<file path="src/rtl/flags_controller_if.sv">
// Instruction/ALU/flags-register handshake bundle for flags_controller.
// master = the datapath side that offers instructions, slave = the controller.
interface flags_controller_if;
    logic       instr_valid;
    logic [3:0] instr_cond;
    logic       instr_set_flags;
    logic       instr_ready;
    logic [3:0] flags;
    logic       alu_done;
    logic [3:0] alu_NZCV;
    logic       exec_start;
    logic       skip;
    logic       CNTRL_update_en;
    logic [3:0] NZCV;

    modport master (
        output instr_valid, instr_cond, instr_set_flags, flags, alu_done, alu_NZCV,
        input  instr_ready, exec_start, skip, CNTRL_update_en, NZCV
    );

    modport slave (
        input  instr_valid, instr_cond, instr_set_flags, flags, alu_done, alu_NZCV,
        output instr_ready, exec_start, skip, CNTRL_update_en, NZCV
    );
endinterface

</file>
<file path="src/rtl/flags_controller.sv">
// NZCV flags sequencer: evaluates one conditional instruction at a time, drives
// the flags-register update and holds off the next instruction while flags settle.
module flags_controller #(
    parameter int unsigned SETTLE_CYCLES = 2
) (
    input  logic          CLOCK_50,
    input  logic          RESET,
    flags_controller_if.slave bus
);

    typedef enum logic [1:0] {
        ST_IDLE,
        ST_EVAL,
        ST_EXEC,
        ST_SETTLE
    } state_t;

    localparam logic [3:0] LP_SETTLE = 4'(SETTLE_CYCLES);

    state_t     r_state;
    logic [3:0] r_cond;
    logic       r_set_flags;
    logic       r_exec_start;
    logic       r_skip;
    logic       r_update_en;
    logic [3:0] r_nzcv;
    logic [3:0] r_counter;

    logic w_n;
    logic w_z;
    logic w_c;
    logic w_v;
    logic w_pass;

    assign w_n = bus.flags[3];
    assign w_z = bus.flags[2];
    assign w_c = bus.flags[1];
    assign w_v = bus.flags[0];

    // Condition decode against the live flags-register output.
    always_comb begin
        w_pass = 1'b0;
        case (r_cond)
            4'd0:  w_pass = w_z;
            4'd1:  w_pass = !w_z;
            4'd2:  w_pass = w_c;
            4'd3:  w_pass = !w_c;
            4'd4:  w_pass = w_n;
            4'd5:  w_pass = !w_n;
            4'd6:  w_pass = w_v;
            4'd7:  w_pass = !w_v;
            4'd8:  w_pass = w_c && !w_z;
            4'd9:  w_pass = !w_c || w_z;
            4'd10: w_pass = (w_n == w_v);
            4'd11: w_pass = (w_n != w_v);
            4'd12: w_pass = !w_z && (w_n == w_v);
            4'd13: w_pass = w_z || (w_n != w_v);
            4'd14: w_pass = 1'b1;
            default: w_pass = 1'b0;
        endcase
    end

    always_ff @(posedge CLOCK_50 or posedge RESET) begin
        if (RESET) begin
            r_state      <= ST_IDLE;
            r_cond       <= 4'd0;
            r_set_flags  <= 1'b0;
            r_exec_start <= 1'b0;
            r_skip       <= 1'b0;
            r_update_en  <= 1'b0;
            r_nzcv       <= 4'd0;
            r_counter    <= 4'd0;
        end else begin
            r_exec_start <= 1'b0;
            r_skip       <= 1'b0;
            r_update_en  <= 1'b0;
            case (r_state)
                ST_IDLE: begin
                    if (bus.instr_valid) begin
                        r_cond      <= bus.instr_cond;
                        r_set_flags <= bus.instr_set_flags;
                        r_state     <= ST_EVAL;
                    end
                end
                ST_EVAL: begin
                    if (w_pass) begin
                        r_exec_start <= 1'b1;
                        r_state      <= ST_EXEC;
                    end else begin
                        r_skip  <= 1'b1;
                        r_state <= ST_IDLE;
                    end
                end
                ST_EXEC: begin
                    if (bus.alu_done) begin
                        if (r_set_flags) begin
                            r_update_en <= 1'b1;
                            r_nzcv      <= bus.alu_NZCV;
                            r_counter   <= LP_SETTLE;
                            r_state     <= ST_SETTLE;
                        end else begin
                            r_state <= ST_IDLE;
                        end
                    end
                end
                ST_SETTLE: begin
                    // Counter bottoms out at zero; it is never reloaded here.
                    if (r_counter <= 4'd1) begin
                        r_counter <= 4'd0;
                        r_state   <= ST_IDLE;
                    end else begin
                        r_counter <= r_counter - 4'd1;
                    end
                end
                default: r_state <= ST_IDLE;
            endcase
        end
    end

    assign bus.instr_ready     = (r_state == ST_IDLE);
    assign bus.exec_start      = r_exec_start;
    assign bus.skip            = r_skip;
    assign bus.CNTRL_update_en = r_update_en;
    assign bus.NZCV            = r_nzcv;

endmodule

</file>
<file path="src/flat_wrapper.sv">
// flat-port wrapper written by rule: the top's interface ports become plain ports
module flags_controller_flat 
#(
    parameter int unsigned SETTLE_CYCLES = 2
)
  (CLOCK_50, RESET, bus_instr_valid, bus_instr_cond, bus_instr_set_flags, bus_flags, bus_alu_done, bus_alu_NZCV, bus_instr_ready, bus_exec_start, bus_skip, bus_CNTRL_update_en, bus_NZCV);
  flags_controller_if bus_i ();
  input  logic CLOCK_50;
  input  logic RESET;
  input wire logic [$bits(bus_i.instr_valid)-1:0] bus_instr_valid;
  input wire logic [$bits(bus_i.instr_cond)-1:0] bus_instr_cond;
  input wire logic [$bits(bus_i.instr_set_flags)-1:0] bus_instr_set_flags;
  input wire logic [$bits(bus_i.flags)-1:0] bus_flags;
  input wire logic [$bits(bus_i.alu_done)-1:0] bus_alu_done;
  input wire logic [$bits(bus_i.alu_NZCV)-1:0] bus_alu_NZCV;
  output wire logic [$bits(bus_i.instr_ready)-1:0] bus_instr_ready;
  output wire logic [$bits(bus_i.exec_start)-1:0] bus_exec_start;
  output wire logic [$bits(bus_i.skip)-1:0] bus_skip;
  output wire logic [$bits(bus_i.CNTRL_update_en)-1:0] bus_CNTRL_update_en;
  output wire logic [$bits(bus_i.NZCV)-1:0] bus_NZCV;
  assign bus_i.instr_valid = bus_instr_valid;
  assign bus_i.instr_cond = bus_instr_cond;
  assign bus_i.instr_set_flags = bus_instr_set_flags;
  assign bus_i.flags = bus_flags;
  assign bus_i.alu_done = bus_alu_done;
  assign bus_i.alu_NZCV = bus_alu_NZCV;
  assign bus_instr_ready = bus_i.instr_ready;
  assign bus_exec_start = bus_i.exec_start;
  assign bus_skip = bus_i.skip;
  assign bus_CNTRL_update_en = bus_i.CNTRL_update_en;
  assign bus_NZCV = bus_i.NZCV;
  flags_controller #(.SETTLE_CYCLES(SETTLE_CYCLES)) u_core (.CLOCK_50(CLOCK_50), .RESET(RESET), .bus(bus_i));
endmodule
</file>
<file path="config.mk">
export PLATFORM = ihp-sg13g2
export DESIGN_NAME = flags_controller_flat
export DESIGN_NICKNAME = d
export VERILOG_FILES = /design/src/rtl/flags_controller_if.sv /design/src/rtl/flags_controller.sv /design/src/flat_wrapper.sv
export SDC_FILE = /design/constraint.sdc
export NUM_CORES = 1
export LEC_CHECK = 0
export BUFFER_PORTS_ARGS = -buffer_cell sg13g2_buf_2
export CAP_MARGIN = 30
export CORE_AREA = 20 20 83 86
export DETAILED_ROUTE_END_ITERATION = 10
export DIE_AREA = 0 0 103 106
export PLACE_DENSITY_LB_ADDON = 0.3
export SYNTH_ARGS = -nofsm -noshare
export SYNTH_HDL_FRONTEND = slang
export SYNTH_SLANG_ARGS = --single-unit
</file>
<file path="constraint.sdc">
create_clock -name CLOCK_50 -period 2 [get_ports CLOCK_50]
set_input_delay 0 -clock CLOCK_50 [delete_from_list [all_inputs] [get_ports CLOCK_50]]
set_output_delay 0 -clock CLOCK_50 [all_outputs]
set_load 0.005 [all_outputs]
</file>
<file path="ihp-sg13g2_excerpts/config.mk">
# From ihp-sg13g2/config.mk (excerpt)
# A value set with ?= is a default, which the design's own settings replace.
export DONT_USE_CELLS += \
sg13g2_lgcp_1 \
sg13g2_sighold \
sg13g2_slgcp_1 \
sg13g2_dfrbp_2
export IO_PLACER_V ?= Metal2
export IO_PLACER_H ?= Metal3
export MIN_ROUTING_LAYER    ?= Metal2
export MAX_ROUTING_LAYER    ?= Metal5
</file>
<file path="ihp-sg13g2_excerpts/tech.lef">
# From ihp-sg13g2/lef/sg13g2_tech.lef (excerpt)
LAYER Metal1
  TYPE ROUTING ;
  DIRECTION HORIZONTAL ;
  PITCH 0.42 ;
  WIDTH 0.16 ;
END Metal1
LAYER Metal2
  TYPE ROUTING ;
  DIRECTION VERTICAL ;
  PITCH 0.48 ;
  WIDTH 0.20 ;
END Metal2
LAYER Metal3
  TYPE ROUTING ;
  DIRECTION HORIZONTAL ;
  PITCH 0.42 ;
  WIDTH 0.20 ;
END Metal3
LAYER Metal4
  TYPE ROUTING ;
  DIRECTION VERTICAL ;
  PITCH 0.48 ;
  WIDTH 0.20 ;
END Metal4
LAYER Metal5
  TYPE ROUTING ;
  DIRECTION HORIZONTAL ;
  PITCH 0.42 ;
  WIDTH 0.20 ;
END Metal5
# From ihp-sg13g2/lef/sg13g2_stdcell.lef (excerpt)
SITE CoreSite
  CLASS CORE ;
  SIZE 0.48 BY 3.78 ;
END CoreSite
</file>
<file path="ihp-sg13g2_excerpts/setRC.tcl">
# From ihp-sg13g2/setRC.tcl (excerpt)
# Resistance in kohm and capacitance in pF, per um of wire. Final timing uses extracted values instead.
set_layer_rc -layer Metal2 -resistance 2.53519E-03 -capacitance 1.69121E-04
set_layer_rc -layer Metal3 -resistance 1.54329E-03 -capacitance 1.82832E-04
set_layer_rc -layer Metal4 -resistance 6.31424E-04 -capacitance 1.66454E-04
set_layer_rc -layer Metal5 -resistance 6.84051E-04 -capacitance 8.57431E-05
set_wire_rc -signal -resistance 2.07259E-03 -capacitance 1.73072E-04
set_wire_rc -clock -resistance 2.48603E-03 -capacitance 1.44812E-04
</file>
<file path="ihp-sg13g2_excerpts/cells.lib">
/* An excerpt, not the whole library; the values are those that the flow read. Cells: for some kinds
   of gate, the type with the most instances after synthesis of the first run. It also covers part
   of the worst setup path after synthesis of the first run. Some of that path's arcs have their
   delay table, in full. Where several tables fit an arc's edges, the slowest sets its delay; tables
   that set no delay on this path are left out. The other tables are samples, cut to their first
   index points. Everything else is left out. */
/* ihp-sg13g2/lib/sg13g2_stdcell_typ_1p20V_25C.lib */
library (sg13g2_stdcell_typ_1p20V_25C) {
  delay_model : table_lookup;
  capacitive_load_unit (1,pf);
  leakage_power_unit : "1pW";
  time_unit : "1ns";
  voltage_unit : "1V";
  nom_temperature : 25;
  nom_voltage : 1.2;
  operating_conditions (sg13g2_stdcell_typ_1p20V_25C) {
    process : 1;
    temperature : 25;
    voltage : 1.2;
  }
  power_lut_template (POWER_7x7ds1) {
    variable_1 : input_transition_time;
    variable_2 : total_output_net_capacitance;
  }
  lu_table_template (TIMING_DELAY_7x7ds1) {
    variable_1 : input_net_transition;
    variable_2 : total_output_net_capacitance;
  }
  power_lut_template (passive_POWER_7x1ds1) {
    variable_1 : input_transition_time;
  }
  cell (sg13g2_a21oi_1) {
    area : 9.072;
    cell_leakage_power : 114.477;
    pin (Y) {
      direction : "output";
      function : "!((A1*A2)+B1)";
      timing () {
        related_pin : "A2";
        timing_sense : negative_unate;
        timing_type : combinational;
        cell_rise (TIMING_DELAY_7x7ds1) {
          index_1 ("0.0186, 0.0966, 0.174, 0.3294, 0.6408, 1.263, 2.5074");
          index_2 ("0.001, 0.0234, 0.039, 0.0648, 0.108, 0.18, 0.3");
          values ( \
            "0.0549455, 0.186451, 0.276798, 0.42621, 0.675843, 1.09195, 1.7847", \
            "0.0831245, 0.219637, 0.310125, 0.459486, 0.709508, 1.12567, 1.81979", \
            "0.100136, 0.247476, 0.338835, 0.488364, 0.738427, 1.15533, 1.84734", \
            "0.12236, 0.296557, 0.393826, 0.546295, 0.796906, 1.21322, 1.90683", \
            "0.149599, 0.375366, 0.487611, 0.654506, 0.914106, 1.33362, 2.02739", \
            "0.180584, 0.486707, 0.627909, 0.826543, 1.11728, 1.56075, 2.26428", \
            "0.221985, 0.635455, 0.826465, 1.08257, 1.43728, 1.94731, 2.70578" \
          );
        }
      }
    }
    pin (A1) {
      direction : "input";
      capacitance : 0.00301392;
    }
    pin (A2) {
      direction : "input";
      capacitance : 0.00304949;
    }
    pin (B1) {
      direction : "input";
      capacitance : 0.00287829;
    }
  }
  cell (sg13g2_dfrbpq_1) {
    area : 48.9888;
    cell_leakage_power : 510.516;
    pin (Q) {
      direction : "output";
      function : "IQ";
    }
    pin (CLK) {
      direction : "input";
      capacitance : 0.00276968;
      internal_power () {
        rise_power (passive_POWER_7x1ds1) {
          index_1 ("0.0186, 0.0966");
          values ( \
            "0.0110468, 0.0106605" \
          );
        }
      }
    }
    pin (D) {
      direction : "input";
      capacitance : 0.00141962;
    }
    pin (RESET_B) {
      direction : "input";
      capacitance : 0.00508666;
    }
    ff (IQ,IQN) {
      clear : "RESET_B'";
      clocked_on : "CLK";
      next_state : "D";
    }
  }
  cell (sg13g2_mux2_1) {
    area : 18.144;
    cell_leakage_power : 246.339;
    pin (X) {
      direction : "output";
      function : "(!S*A0)+(S*A1)";
      internal_power () {
        related_pin : "S";
        rise_power (POWER_7x7ds1) {
          index_1 ("0.0186, 0.0966, 0.174");
          index_2 ("0.001, 0.0234");
          values ( \
            "0.00907677, 0.00945737", \
            "0.00898543, 0.00934673", \
            "0.00895423, 0.00924473" \
          );
        }
      }
    }
    pin (A0) {
      direction : "input";
      capacitance : 0.00278055;
    }
    pin (A1) {
      direction : "input";
      capacitance : 0.00288461;
    }
    pin (S) {
      direction : "input";
      capacitance : 0.00505031;
    }
  }
  cell (sg13g2_o21ai_1) {
    area : 9.072;
    cell_leakage_power : 126.64;
    pin (Y) {
      direction : "output";
      function : "!((A1+A2)*B1)";
    }
    pin (A1) {
      direction : "input";
      capacitance : 0.00337155;
    }
    pin (A2) {
      direction : "input";
      capacitance : 0.0033406;
    }
    pin (B1) {
      direction : "input";
      capacitance : 0.00320963;
    }
  }
  cell (sg13g2_xor2_1) {
    area : 14.5152;
    pin (X) {
      direction : "output";
      function : "(A^B)";
      timing () {
        related_pin : "B";
        timing_sense : positive_unate;
        timing_type : combinational;
        when : "!A";
        cell_fall (TIMING_DELAY_7x7ds1) {
          index_1 ("0.0186, 0.0966, 0.174, 0.3294, 0.6408, 1.263, 2.5074");
          index_2 ("0.001, 0.0234, 0.039, 0.0648, 0.108, 0.18, 0.3");
          values ( \
            "0.0809645, 0.141876, 0.177067, 0.234528, 0.330408, 0.490294, 0.756544", \
            "0.112178, 0.174534, 0.210026, 0.267472, 0.363279, 0.522967, 0.78912", \
            "0.133433, 0.197358, 0.233275, 0.290774, 0.386687, 0.546587, 0.812502", \
            "0.163567, 0.230612, 0.266597, 0.324382, 0.420676, 0.5805, 0.846538", \
            "0.203263, 0.277128, 0.313833, 0.37142, 0.467291, 0.6271, 0.893498", \
            "0.253888, 0.337879, 0.376417, 0.43392, 0.530161, 0.689753, 0.955462", \
            "0.313236, 0.417072, 0.460775, 0.52154, 0.618794, 0.779204, 1.04564" \
          );
        }
      }
    }
    pin (A) {
      direction : "input";
      capacitance : 0.00574527;
    }
    pin (B) {
      direction : "input";
      capacitance : 0.00513561;
    }
  }
}
</file>
# == The excerpt's cells in the synthesized netlist of the first run ==
# synth_cell_usage
cell,count,total_area_um2
dfrbpq_1,18,881.8
o21ai_1,11,99.8
mux2_1,9,163.3
a21oi_1,7,63.5
xor2_1,1,14.5
other types (15),39,395.5
all cells,85,1618.4

# == Slew, load and delay along the worst setup path after synthesis of the first run ==
# Ideal clock, no wire load.
# synth_path_start
path_type,flip-flop to flip-flop
launch_clock_arrival_ns,0.0000
# synth_arcs
cell,arc,edges,input_transition_ns,output_load_pF,cell_delay_ns,out_arrival_ns
dfrbpq_1,CLK->Q,rise->rise,0.0000,0.0232,0.2120,0.2120
mux4_1,S0->X,rise->fall,0.1025,0.0050,0.2510,0.4630
xor2_1,B->X,fall->fall,0.0450,0.0030,0.0970,0.5600
a21oi_1,A2->Y,fall->rise,0.0453,0.0056,0.0919,0.6520
nor2b_1,B_N->Y,rise->rise,0.0757,0.0031,0.1087,0.7606
a221oi_1,B2->Y,rise->fall,0.0553,0.0014,0.0659,0.8266
# synth_capture
arrival_ns,0.8266
t_required_ns,1.8612
setup_slack_ns,1.0346

==> results of run 1 <==
==> timing repair <==
item | CTS | global route
hold buffers | 4 | 5
resized for setup | 0 | 0
endpoints found under the hold margin | 4 | 5
==> cells in the final DEF, fill, tap and decap left out, types with 2 or more instances in the layout <==
| cell type | instances |
|---|---|
| mux2_1 | 9 |
| o21ai_1 | 11 |
| nor2b_1 | 5 |
| buf_2 | 29 |
| or2_1 | 2 |
| buf_1 | 3 |
| dlygate4sd3_1 | 9 |
| inv_1 | 7 |
| nand2_1 | 4 |
| nand2b_1 | 4 |
| a221oi_1 | 3 |
| and2_1 | 2 |
| a21oi_1 | 7 |
| dfrbpq_1 | 18 |
| nor2_1 | 7 |
==> worst register-to-register path: stages (launching register included) <==
cell and delay [ps]:
dfrbpq_1 250, mux4_1 260, xor2_1 100, a21oi_1 110, nor2b_1 120, a221oi_1 70
==> layout make-up <==
type                       instances  area [sq um]  share of cell area
clock buffer                       5          45.4              0.0223
clock inverter                     2          10.9             0.00536
inverter                           5          27.2              0.0134
multi-input combinational         60           679               0.334
sequential                        18           882               0.434
timing repair buffer              36           386               0.190
==> final timing paths <==
check                               startpoint  slack (ps)                     to  cells past startpoint
setup / recovery              u_core.r_cond[2]         950      u_core.r_state[1]                      5
hold / removal                    bus_alu_done          70      u_core.r_state[0]                      3
setup reg to reg              u_core.r_cond[2]         950      u_core.r_state[1]                      5
hold reg to reg            u_core.r_counter[3]         290    u_core.r_counter[3]                      1
max in group asynchronous                RESET        1620       u_core.r_cond[0]                      3
min in group asynchronous                RESET          90  u_core.bus.exec_start                      2
==> stage by stage <==
step / std cells / cell area [sq um]
after floorplan: 85 / 1620
after global placement: 110 / 1830
after detailed placement: 110 / 1830
after CTS: 121 / 1950
after global routing: 126 / 2030
final: 126 / 2030
==> sequential cells by signal, summed over array words and instances (netlist names) <==
signal / flops
u_core.r_cond: 4
u_core.bus.exec_start: 1
u_core.r_state: 2
u_core.r_set_flags: 1
u_core.bus.CNTRL_update_en: 1
u_core.r_counter: 4
u_core.bus.skip: 1
u_core.bus.NZCV: 4
==> layer usage <==
layer | wire (um) | track usage | vias to the layer above
Metal1 | - | - | 390
Metal2 | 1550 | 0.103 | 310
Metal5 | 0 | 0 | -
Metal4 | 49 | 0 | 0
Metal3 | 1320 | 0.0619 | 10
==> logic make-up after synthesis <==
| group | after synthesis | share of synthesized area |
|---|---|---|
| buf+inv | 7 | 0.0359 |
| mux | 11 | 0.137 |
| xor+xnor | 2 | 0.0179 |
| flops | 18 | 0.545 |
| simple gates | 26 | 0.137 |
| compound gates | 21 | 0.128 |
==> power by group through the flow <==
stage | sequential [W] | combinational, W | clock [W]
detailed placement | 0.000782 | 0.000395 | 0
global placement | 0.000774 | 0.000385 | 0
finish | 0.000774 | 0.000408 | 0.000131
CTS | 0.000774 | 0.000401 | 0.000135
global route | 0.000790 | 0.000459 | 0.000148
floorplan | 0.000761 | 0.000304 | 0
==> impl_results.md, run 1 <==
* NetSw at 0.000339 W
* Die Span X at 103 um
* Max-fanout violation count at 0
* PortBufs at 24
* Initial antenna violation count at 0
* P per Cell Area at around 650 mW/mm^2
* Post-Route Utilization at 0.538
* Predominant post-synthesis flop cell: dfrbpq_1
* Status: finished clean
* WP data arrival at 1100 ps
* Drt total wl at slightly below 3 mm
* Final Max Tran Viols at 0
* Top-area cell type share of the netlist area at 0.545
* Initial core utilization at 0.429
* Clk pwr share at 0.100
* Die Span Y at 106 um
* Post-synthesis sequential area ratio at 0.545
* Delay-heaviest family, CP: multiplexers
* Avg Cell Area, Syn at 19.0 sq um
* RSZ-0062 raised after global routing: no
* Delay of the slowest critical-path stage at approximately 260 ps
* Final ANT Viol Nets at 0
* Num CTS Buffers at 5
* Setup TNS at 0 ps
* First-pass GRT wire length at 4.56 mm
* Final Power at 0.00131 W
* CTS H-tree depth at 2
* Commonest cells in the netlist: 18 x dfrbpq_1, 11 x o21ai_1, 9 x mux2_1
* Logic pwr share at 0.311
* Initial drt markers at 37
* Synth Instances at 85
* Final hold vios at 0
* VDD IR max at 0.00255 V
* Dpl ws at 959 ps
* Clock sink total at 18
* Pint at 0.000974 W
* Crit. End Element: flip-flop
* Synth cell types at 20
* Largest fanout on the critical path at 6
* Fin worst setup slack at between 900 and 1000 ps
* GRT Overall Usage at 0.0397
* Slowest CP cell: mux4_1
* Buf+Inv Stages, Crit Path at 0
* Required time of the critical path at 2050 ps
* Seq cells post-synth at 18
* Worst-Margin Slew at 252 ps
* # rows at 16
* Clock Skew at 5.76 ps
* CP cell instances: mux4_1, xor2_1, a21oi_1, nor2b_1, a221oi_1
* Relative slew slack at 0.899
* Hold Crit Class: input port to flip-flop
* Most frequent cell after synthesis: dfrbpq_1
* Post-CTS setup buffer count at 0
* Leak Pwr at between 100 and 150 nW
* Core area at between 0.003 and 0.004 sq mm
* Max-cap violations at 0
* Max Root-Sink Buffers at 2
* Nets@finish at 143
* Fin crit share at 0.524
* DR pass1 iterations at 4
* Die ar. at around 0.011 sq mm
* Sw frac at 0.258
* Crit path kind: flip-flop to flip-flop
* Worst-path clk slew at 50 ps
* Avg WL per Cell at 23.1 um
* Area Growth Syn to Fin at 25.4%
* CTS tree: done
* Synthesis warning total at 1
* Largest net degree at the start of global routing at 9
* Layout cell share with drive strength beyond 1 at 0.238
* Sequential power share at 0.589
* Top cells by area, synth: dfrbpq_1 54%, mux2_1 10%, o21ai_1 6.2%
* DP HPWL at 2.34 mm
* ANT cells at 0
* Worst skew pair latency at 190 ps
* Drc violations at 0
* Via count at 710
* Synth Cell Area at 0.00162 sq mm
* Endpoints failing setup at 0
* FILL cells at around 220
* Tap Count at 0
* Cell taking the most area after synthesis: dfrbpq_1
* Startpoint types: flip-flop
* Final hold slack at ~70 ps
* Clock root buffer: buf_2
* Vias/cell at approximately 5.6
* Fmax at 955 MHz
* Minimum clock period at 1050 ps
* Placer Congestion at just over 0.5
* Vias in the first global route at 696
* Ports at 25
* Syn Nets at 102
* GR Overflow Total at 0
Note: power is estimated with default switching activity, not from simulation.
==> inputs of run 2 (changes only) <==
- clock period: 2 -> 0.9 ns (I/O delays scaled with it)
==> impl_results.md, run 2 (synthesized netlist as in run 1, its figures left out) <==
* Fin worst setup slack at -60.2 ps (-1010 ps)
* Worst hold path depth at 3 (unchanged)
* Crit. End Element: flip-flop
* Required time of the critical path at 950 ps (-1100 ps)
* Buf+Inv Stages, Crit Path at 0 (unchanged)
* Vias in the first global route at 755 (+8.5%)
* FF+latch area at 889 sq um (+0.82%)
* Largest fanout on the critical path at 5 (-1)
* Clock Skew at 5.25 ps (-0.507 ps)
* Worst Reg-to-Reg Cells at 5 (unchanged)
* Clock root buffer: buf_2
* Top routing layer used: Metal4
* Via count at 745 (+4.9%)
* Avg WL per Cell at 22.2 um (-4.2%)
* Final Power at 0.00309 W (+140%)
* Area of the multi-input gates at 691 sq um (+1.9%)
* Placer Congestion at 0.505 (-2.2%)
* CTS tree: done
* GRT Overall Usage at 0.0421 (+0.00241)
* Post-route cell area at 0.00216 sq mm (+6.3%)
* Status: finished, violations left
* Die Span X at 103 um (unchanged)
* P per Cell Area at 1430 mW/mm^2 (+120%)
* Worst skew pair latency at 190 ps (about the same)
* Crit path kind: flip-flop to flip-flop
* Leak Pwr at 116 nW (-4.4%)
* Final hold vios at 0 (unchanged)
* Nets@finish at 154 (+7.7%)
* Delay-heaviest family, CP: multiplexers
* Max-fanout violation count at 0 (unchanged)
* Max-cap violations at 0 (unchanged)
* Worst-Margin Slew at 195 ps (-57.5 ps)
* Vias/cell at 5.40 (-4.2%)
* Area after DPL at 0.00190 sq mm (+4.0%)
* Max Root-Sink Buffers at 2 (unchanged)
* Tap Count at 0 (unchanged)
* Logic pwr share at 0.340 (+0.029)
* Clk pwr share at 0.099 (about the same)
* CP cell instances: mux4_1, xor2_1, a21oi_2, nor2b_1, a221oi_1
* Initial core utilization at 0.429 (unchanged)
* Worst-path clk slew at 60 ps (about the same)
* Die Span Y at 106 um (unchanged)
* Failing checks: negative setup slack
* WP data arrival at 1010 ps (-90 ps)
* Die ar. at 0.0109 sq mm (unchanged)
* Delay of the slowest critical-path stage at 240 ps (-20 ps)
* Slowest CP cell: mux4_1
* Clock sink total at 18 (unchanged)
* CTS H-tree depth at 2 (unchanged)
* Final Max Tran Viols at 0 (unchanged)
* Relative slew slack at 0.922 (+0.0229)
* Commonest non-fill, non-tap cell in the layout: buf_2
* Startpoint types: flip-flop
* GR Overflow Total at 0 (unchanged)
* Drc violations at 0 (unchanged)
* Routed wl Metal4 at 19 um (-61%)
* Initial drt markers at 36 (-2.7%)
* Post-Route Utilization at 0.572 (+0.0337)
* Final ANT Viol Nets at 0 (unchanged)
* DR pass1 iterations at 4 (unchanged)
* Initial antenna violation count at 0 (unchanged)
* Core area at 0.00377 sq mm (unchanged)
* Pint at 0.00228 W (+130%)
* PortBufs at 24 (unchanged)
* RSZ-0062 raised after global routing: yes
* Hold Crit Class: input port to flip-flop
* Endpoints failing setup at 4 (+4)
* ANT cells at 0 (unchanged)
* First-pass GRT wire length at 4.87 mm (+6.6%)
* VDD IR max at 0.00655 V (+160%)
* Sw frac at 0.260 (+0.00151)
* FILL cells at 201 (-6.5%)
* Critical Path Stages at 5 (unchanged)
* DP HPWL at 2.42 mm (+3.8%)
* # rows at 16 (unchanged)
* Metal2 Wirelength at 1.64 mm (+5.8%)
* Metal3 WL post-DR at 1.40 mm (+6.4%)
* Minimum clock period at 960 ps (-86.9 ps)
* Fmax at 1040 MHz (+9.1%)
* Drt total wl at 3.06 mm (+5.0%)
* Layout cell share with drive strength beyond 1 at 0.290 (+0.0518)
* Ports at 25 (unchanged)
* Largest net degree at the start of global routing at 8 (-1)
* Fin crit share at 1.07 (+0.543)
* Sequential power share at 0.560 (-0.029)
* Num CTS Buffers at 5 (unchanged)
* NetSw at 0.000802 W (+140%)
* Area Growth Syn to Fin at 33.3%
* Commonest cells after routing, fill and taps aside: 31 x buf_2, 14 x dfrbpq_1, 12 x buf_1, 11 x o21ai_1
==> run 2: cell count changes in the layout (fill, tap and decap cells not counted) <==
cell | before | now
nand2_2 | 0 | 2
buf_2 | 29 | 31
dfrbpq_2 | 0 | 4
a21oi_1 | 7 | 6
nand2_1 | 4 | 2
a21oi_2 | 0 | 1
buf_8 | 0 | 1
dfrbpq_1 | 18 | 14
buf_1 | 3 | 12
==> run 2: stage by stage <==
step | hold WS (ps) | TNS [ps] | setup slack [ps] | cells
6_report | 44.7 | -113 | -60.2 | 138
5_1_grt | 45.4 | -474 | -160 | 138
3_3_place_gp | 192 | -43.8 | -36.3 | 117
3_5_place_dp | 194 | -242 | -66.5 | 117
4_1_cts | 0.474 | -92.2 | -72.4 | 132
2_1_floorplan | 129 | -12.9 | -12.9 | 85
==> run 2: layer usage <==
layer	global-route usage	vias to the layer above
Metal1	-	415
Metal2	0.110	324
Metal3	0.0648	6
Metal5	0	-
Metal4	0	0
==> run 2: power groups by stage <==
| stage | Clock (W) | Combinational (W) | Sequential, W |
|---|---|---|---|
| final | 0.000306 | 0.00105 | 0.00173 |
| after floorplan | 0 | 0.000675 | 0.00170 |
| after CTS | 0.000318 | 0.00104 | 0.00172 |
| after global routing | 0.000349 | 0.00118 | 0.00176 |
| after detailed placement | 0 | 0.000982 | 0.00173 |
| after global placement | 0 | 0.000957 | 0.00171 |
==> run 2: worst reg2reg max path, stage delays in order, from the launching register on <==
cell and delay, ps:
dfrbpq_2 220, mux4_1 240, xor2_1 90, a21oi_2 70
nor2b_1 80, a221oi_1 120
==> run 2: worst paths after layout <==
| kind | from | endpoint | slack (ps) |
|---|---|---|---|
| hold reg to reg | u_core.r_counter[3] | u_core.r_counter[3] | 280 |
| hold / removal | bus_instr_valid | u_core.r_state[0] | 40 |
| max in group asynchronous | RESET | u_core.r_cond[0] | 600 |
| min in group asynchronous | RESET | u_core.bus.skip | 110 |
| setup reg to reg | u_core.r_cond[2] | u_core.r_state[1] | -60 |
| setup / recovery | u_core.r_cond[2] | u_core.r_state[1] | -60 |
==> run 2: repair_timing <==
action | in CTS | in global routing
endpoints found under the hold margin | 6 | 3
pin swaps | 1 | 3
setup buffers | 1 | 4
hold buffers | 6 | 3
gates resized for setup | 3 | 3
endpoints found under the setup margin | 8 | 12
==> run 2: area by class of cell <==
type                    instances  share of cell area
clock buffers                   6              0.0244
clock inverters                 2             0.00505
inverters                       5              0.0126
multi-input cells              60               0.320
flip-flops and latches         18               0.412
repair buffers                 47               0.225
==> inputs of run 3 (changes only) <==
- CORE_AREA: 20 20 83 86 -> 20 20 84 87
- DIE_AREA: 0 0 103 106 -> 0 0 104 107
==> impl_results.md, run 3 (synthesized netlist as in run 1, its figures left out) <==
* Layout cell share with drive strength beyond 1 at 0.308 (+0.0178)
* Required time of the critical path at 960 ps (about the same)
* GRT Overall Usage at 0.0406 (-0.00151)
* Startpoint types: flip-flop
* Final Max Tran Viols at 0 (unchanged)
* Area Growth Syn to Fin at 36.2%
* Via count at 783 (+5.1%)
* Crit. End Element: flip-flop
* Ports at 25 (unchanged)
* Metal2 Wirelength at 1.66 mm (+1.3%)
* Vias/cell at 5.48 (+1.4%)
* Largest net degree at the start of global routing at 9 (+1)
* Pint at 0.00233 W (+2.1%)
* Final hold slack at 20.0 ps (-24.7 ps)
* CTS tree: done
* Tap Count at 0 (unchanged)
* Non-filler cells, final at 143 (+3.6%)
* Nets@finish at 159 (+3.2%)
* Final hold vios at 0 (unchanged)
* NetSw at 0.000834 W (+4.0%)
* Avg WL per Cell at 21.9 um (-1.1%)
* WP data arrival at 1040 ps (+30 ps)
* Commonest non-fill, non-tap cell in the layout: buf_2
* Max-cap violations at 0 (unchanged)
* Fin crit share at 1.09 (+0.0211)
* DP HPWL at 2.32 mm (-4.3%)
* Vias in the first global route at 781 (+3.4%)
* RSZ-0062 raised after global routing: yes
* Sw frac at 0.263 (+0.00343)
* Initial core utilization at 0.395 (-0.0343)
* Die Span X at 104 um (+0.97%)
* Sequential power share at 0.542 (-0.018)
* Clock Skew at 6.35 ps (+1.10 ps)
* GR Overflow Total at 0 (unchanged)
* Leak Pwr at 133 nW (+15%)
* PortBufs at 24 (unchanged)
* Core area at 0.00410 sq mm (+8.7%)
* Cell count after placement at 119 (+1.7%)
* Initial drt markers at 34 (-5.6%)
* Top routing layer used: Metal4
* Clock sink total at 18 (unchanged)
* Die Span Y at 107 um (+0.94%)
* DR pass1 iterations at 4 (unchanged)
* # rows at 17 (+1)
* FILL cells at 233 (+16%)
* First-pass GRT wire length at 4.65 mm (-4.4%)
* Clock root buffer: buf_2
* Relative slew slack at 0.918 (-0.00411)
* CTS H-tree depth at 2 (unchanged)
* Status: finished, violations left
* Fin worst setup slack at -79.2 ps (-19.0 ps)
* Max-fanout violation count at 0 (unchanged)
* Worst-Margin Slew at 205 ps (+10.3 ps)
* ANT cells at 0 (unchanged)
* Routed wl Metal4 at 86 um (+350%)
* Failing checks: negative setup slack
* Drt total wl at 3.13 mm (+2.5%)
* Logic pwr share at 0.359 (+0.019)
* Die ar. at 0.0111 sq mm (+1.9%)
* Max Root-Sink Buffers at 2 (unchanged)
* Final ANT Viol Nets at 0 (unchanged)
* Metal3 WL post-DR at 1.39 mm (-0.93%)
* Placer Congestion at 0.511 (+1.1%)
* Drc violations at 0 (unchanged)
* Minimum clock period at 979 ps (+19.0 ps)
* Post-Route Utilization at 0.537 (-0.0343)
* Worst skew pair latency at 190 ps (about the same)
* P per Cell Area at 1440 mW/mm^2 (+0.42%)
* Endpoints failing setup at 4 (unchanged)
* Initial antenna violation count at 0 (unchanged)
* Clk pwr share at 0.099 (about the same)
* Largest fanout on the critical path at 6 (+1)
* Hold Crit Class: input port to flip-flop
* Final Power at 0.00317 W (+2.6%)
* Worst-path clk slew at 60 ps (about the same)
* VDD IR max at 0.0125 V (+91%)
* Crit path kind: flip-flop to flip-flop
* Fmax at 1020 MHz (-1.9%)
* Commonest cells after routing, fill and taps aside: 31 x buf_2, 18 x buf_1, 15 x dfrbpq_1, 11 x o21ai_1, 9 x mux2_1
* Num CTS Buffers at 5 (unchanged)
* Area of the multi-input gates at 713 sq um (+3.1%)
* FF+latch area at 887 sq um (-0.20%)
[run 3: metal layers]
metal / track usage / vias to the layer above
Metal3: 0.0637 / 20
Metal5: 0 / -
Metal1: - / 428
Metal2: 0.105 / 335
Metal4: 0 / 0
[run 3: cell type report]
type | count | share of cell area
repair buffers | 52 | 0.233
inverters | 5 | 0.0123
clock buffers | 6 | 0.0239
multi-input cells | 60 | 0.323
flip-flops and latches | 18 | 0.402
clock inverters | 2 | 0.00494
[run 3: worst max-delay path, cell delays in order, from the launching register on]
cell and delay [ps]:
dfrbpq_2 230, mux4_1 240, xor2_1 90, a21oi_2 80, nor2b_2 90, a221oi_1 110
[run 3: worst paths after layout]
kind                                      from                    end  slack (ps)  cells past startpoint
max                           u_core.r_cond[2]      u_core.r_state[1]         -80                      5
min                            bus_alu_NZCV[0]     u_core.bus.NZCV[0]          20                      2
max reg2reg                   u_core.r_cond[2]      u_core.r_state[1]         -80                      5
min reg2reg                u_core.r_counter[1]    u_core.r_counter[1]         320                      2
max in group asynchronous                RESET  u_core.bus.exec_start         530                      3
min in group asynchronous                RESET     u_core.bus.NZCV[1]         100                      2
[run 3: metrics by stage]
stage                     setup slack (ps)  area, sq um  TNS [ps]
after floorplan                      -12.9         1620     -12.9
after global placement               -42.0         1910     -66.7
after detailed placement             -63.8         1910      -188
after CTS                            -70.5         2090      -166
after global routing                  -144         2200      -451
final                                -79.2         2200      -155
[run 3: what timing repair did]
action / CTS / global route
resized for setup: 1 / 10
hold endpoints to repair: 6 / 2
setup buffers: 2 / 6
cloned: 0 / 0
hold buffers: 6 / 2
pin swaps: 0 / 7
endpoints found under the setup margin: 8 / 16
[run 3: power by group through the flow]
stage | Clock (W) | Sequential (W) | Combinational (W)
floorplan | 0 | 0.00170 | 0.000675
global placement | 0 | 0.00171 | 0.000965
detailed placement | 0 | 0.00172 | 0.000988
CTS | 0.000321 | 0.00170 | 0.00103
global route | 0.000352 | 0.00175 | 0.00126
finish | 0.000313 | 0.00172 | 0.00114
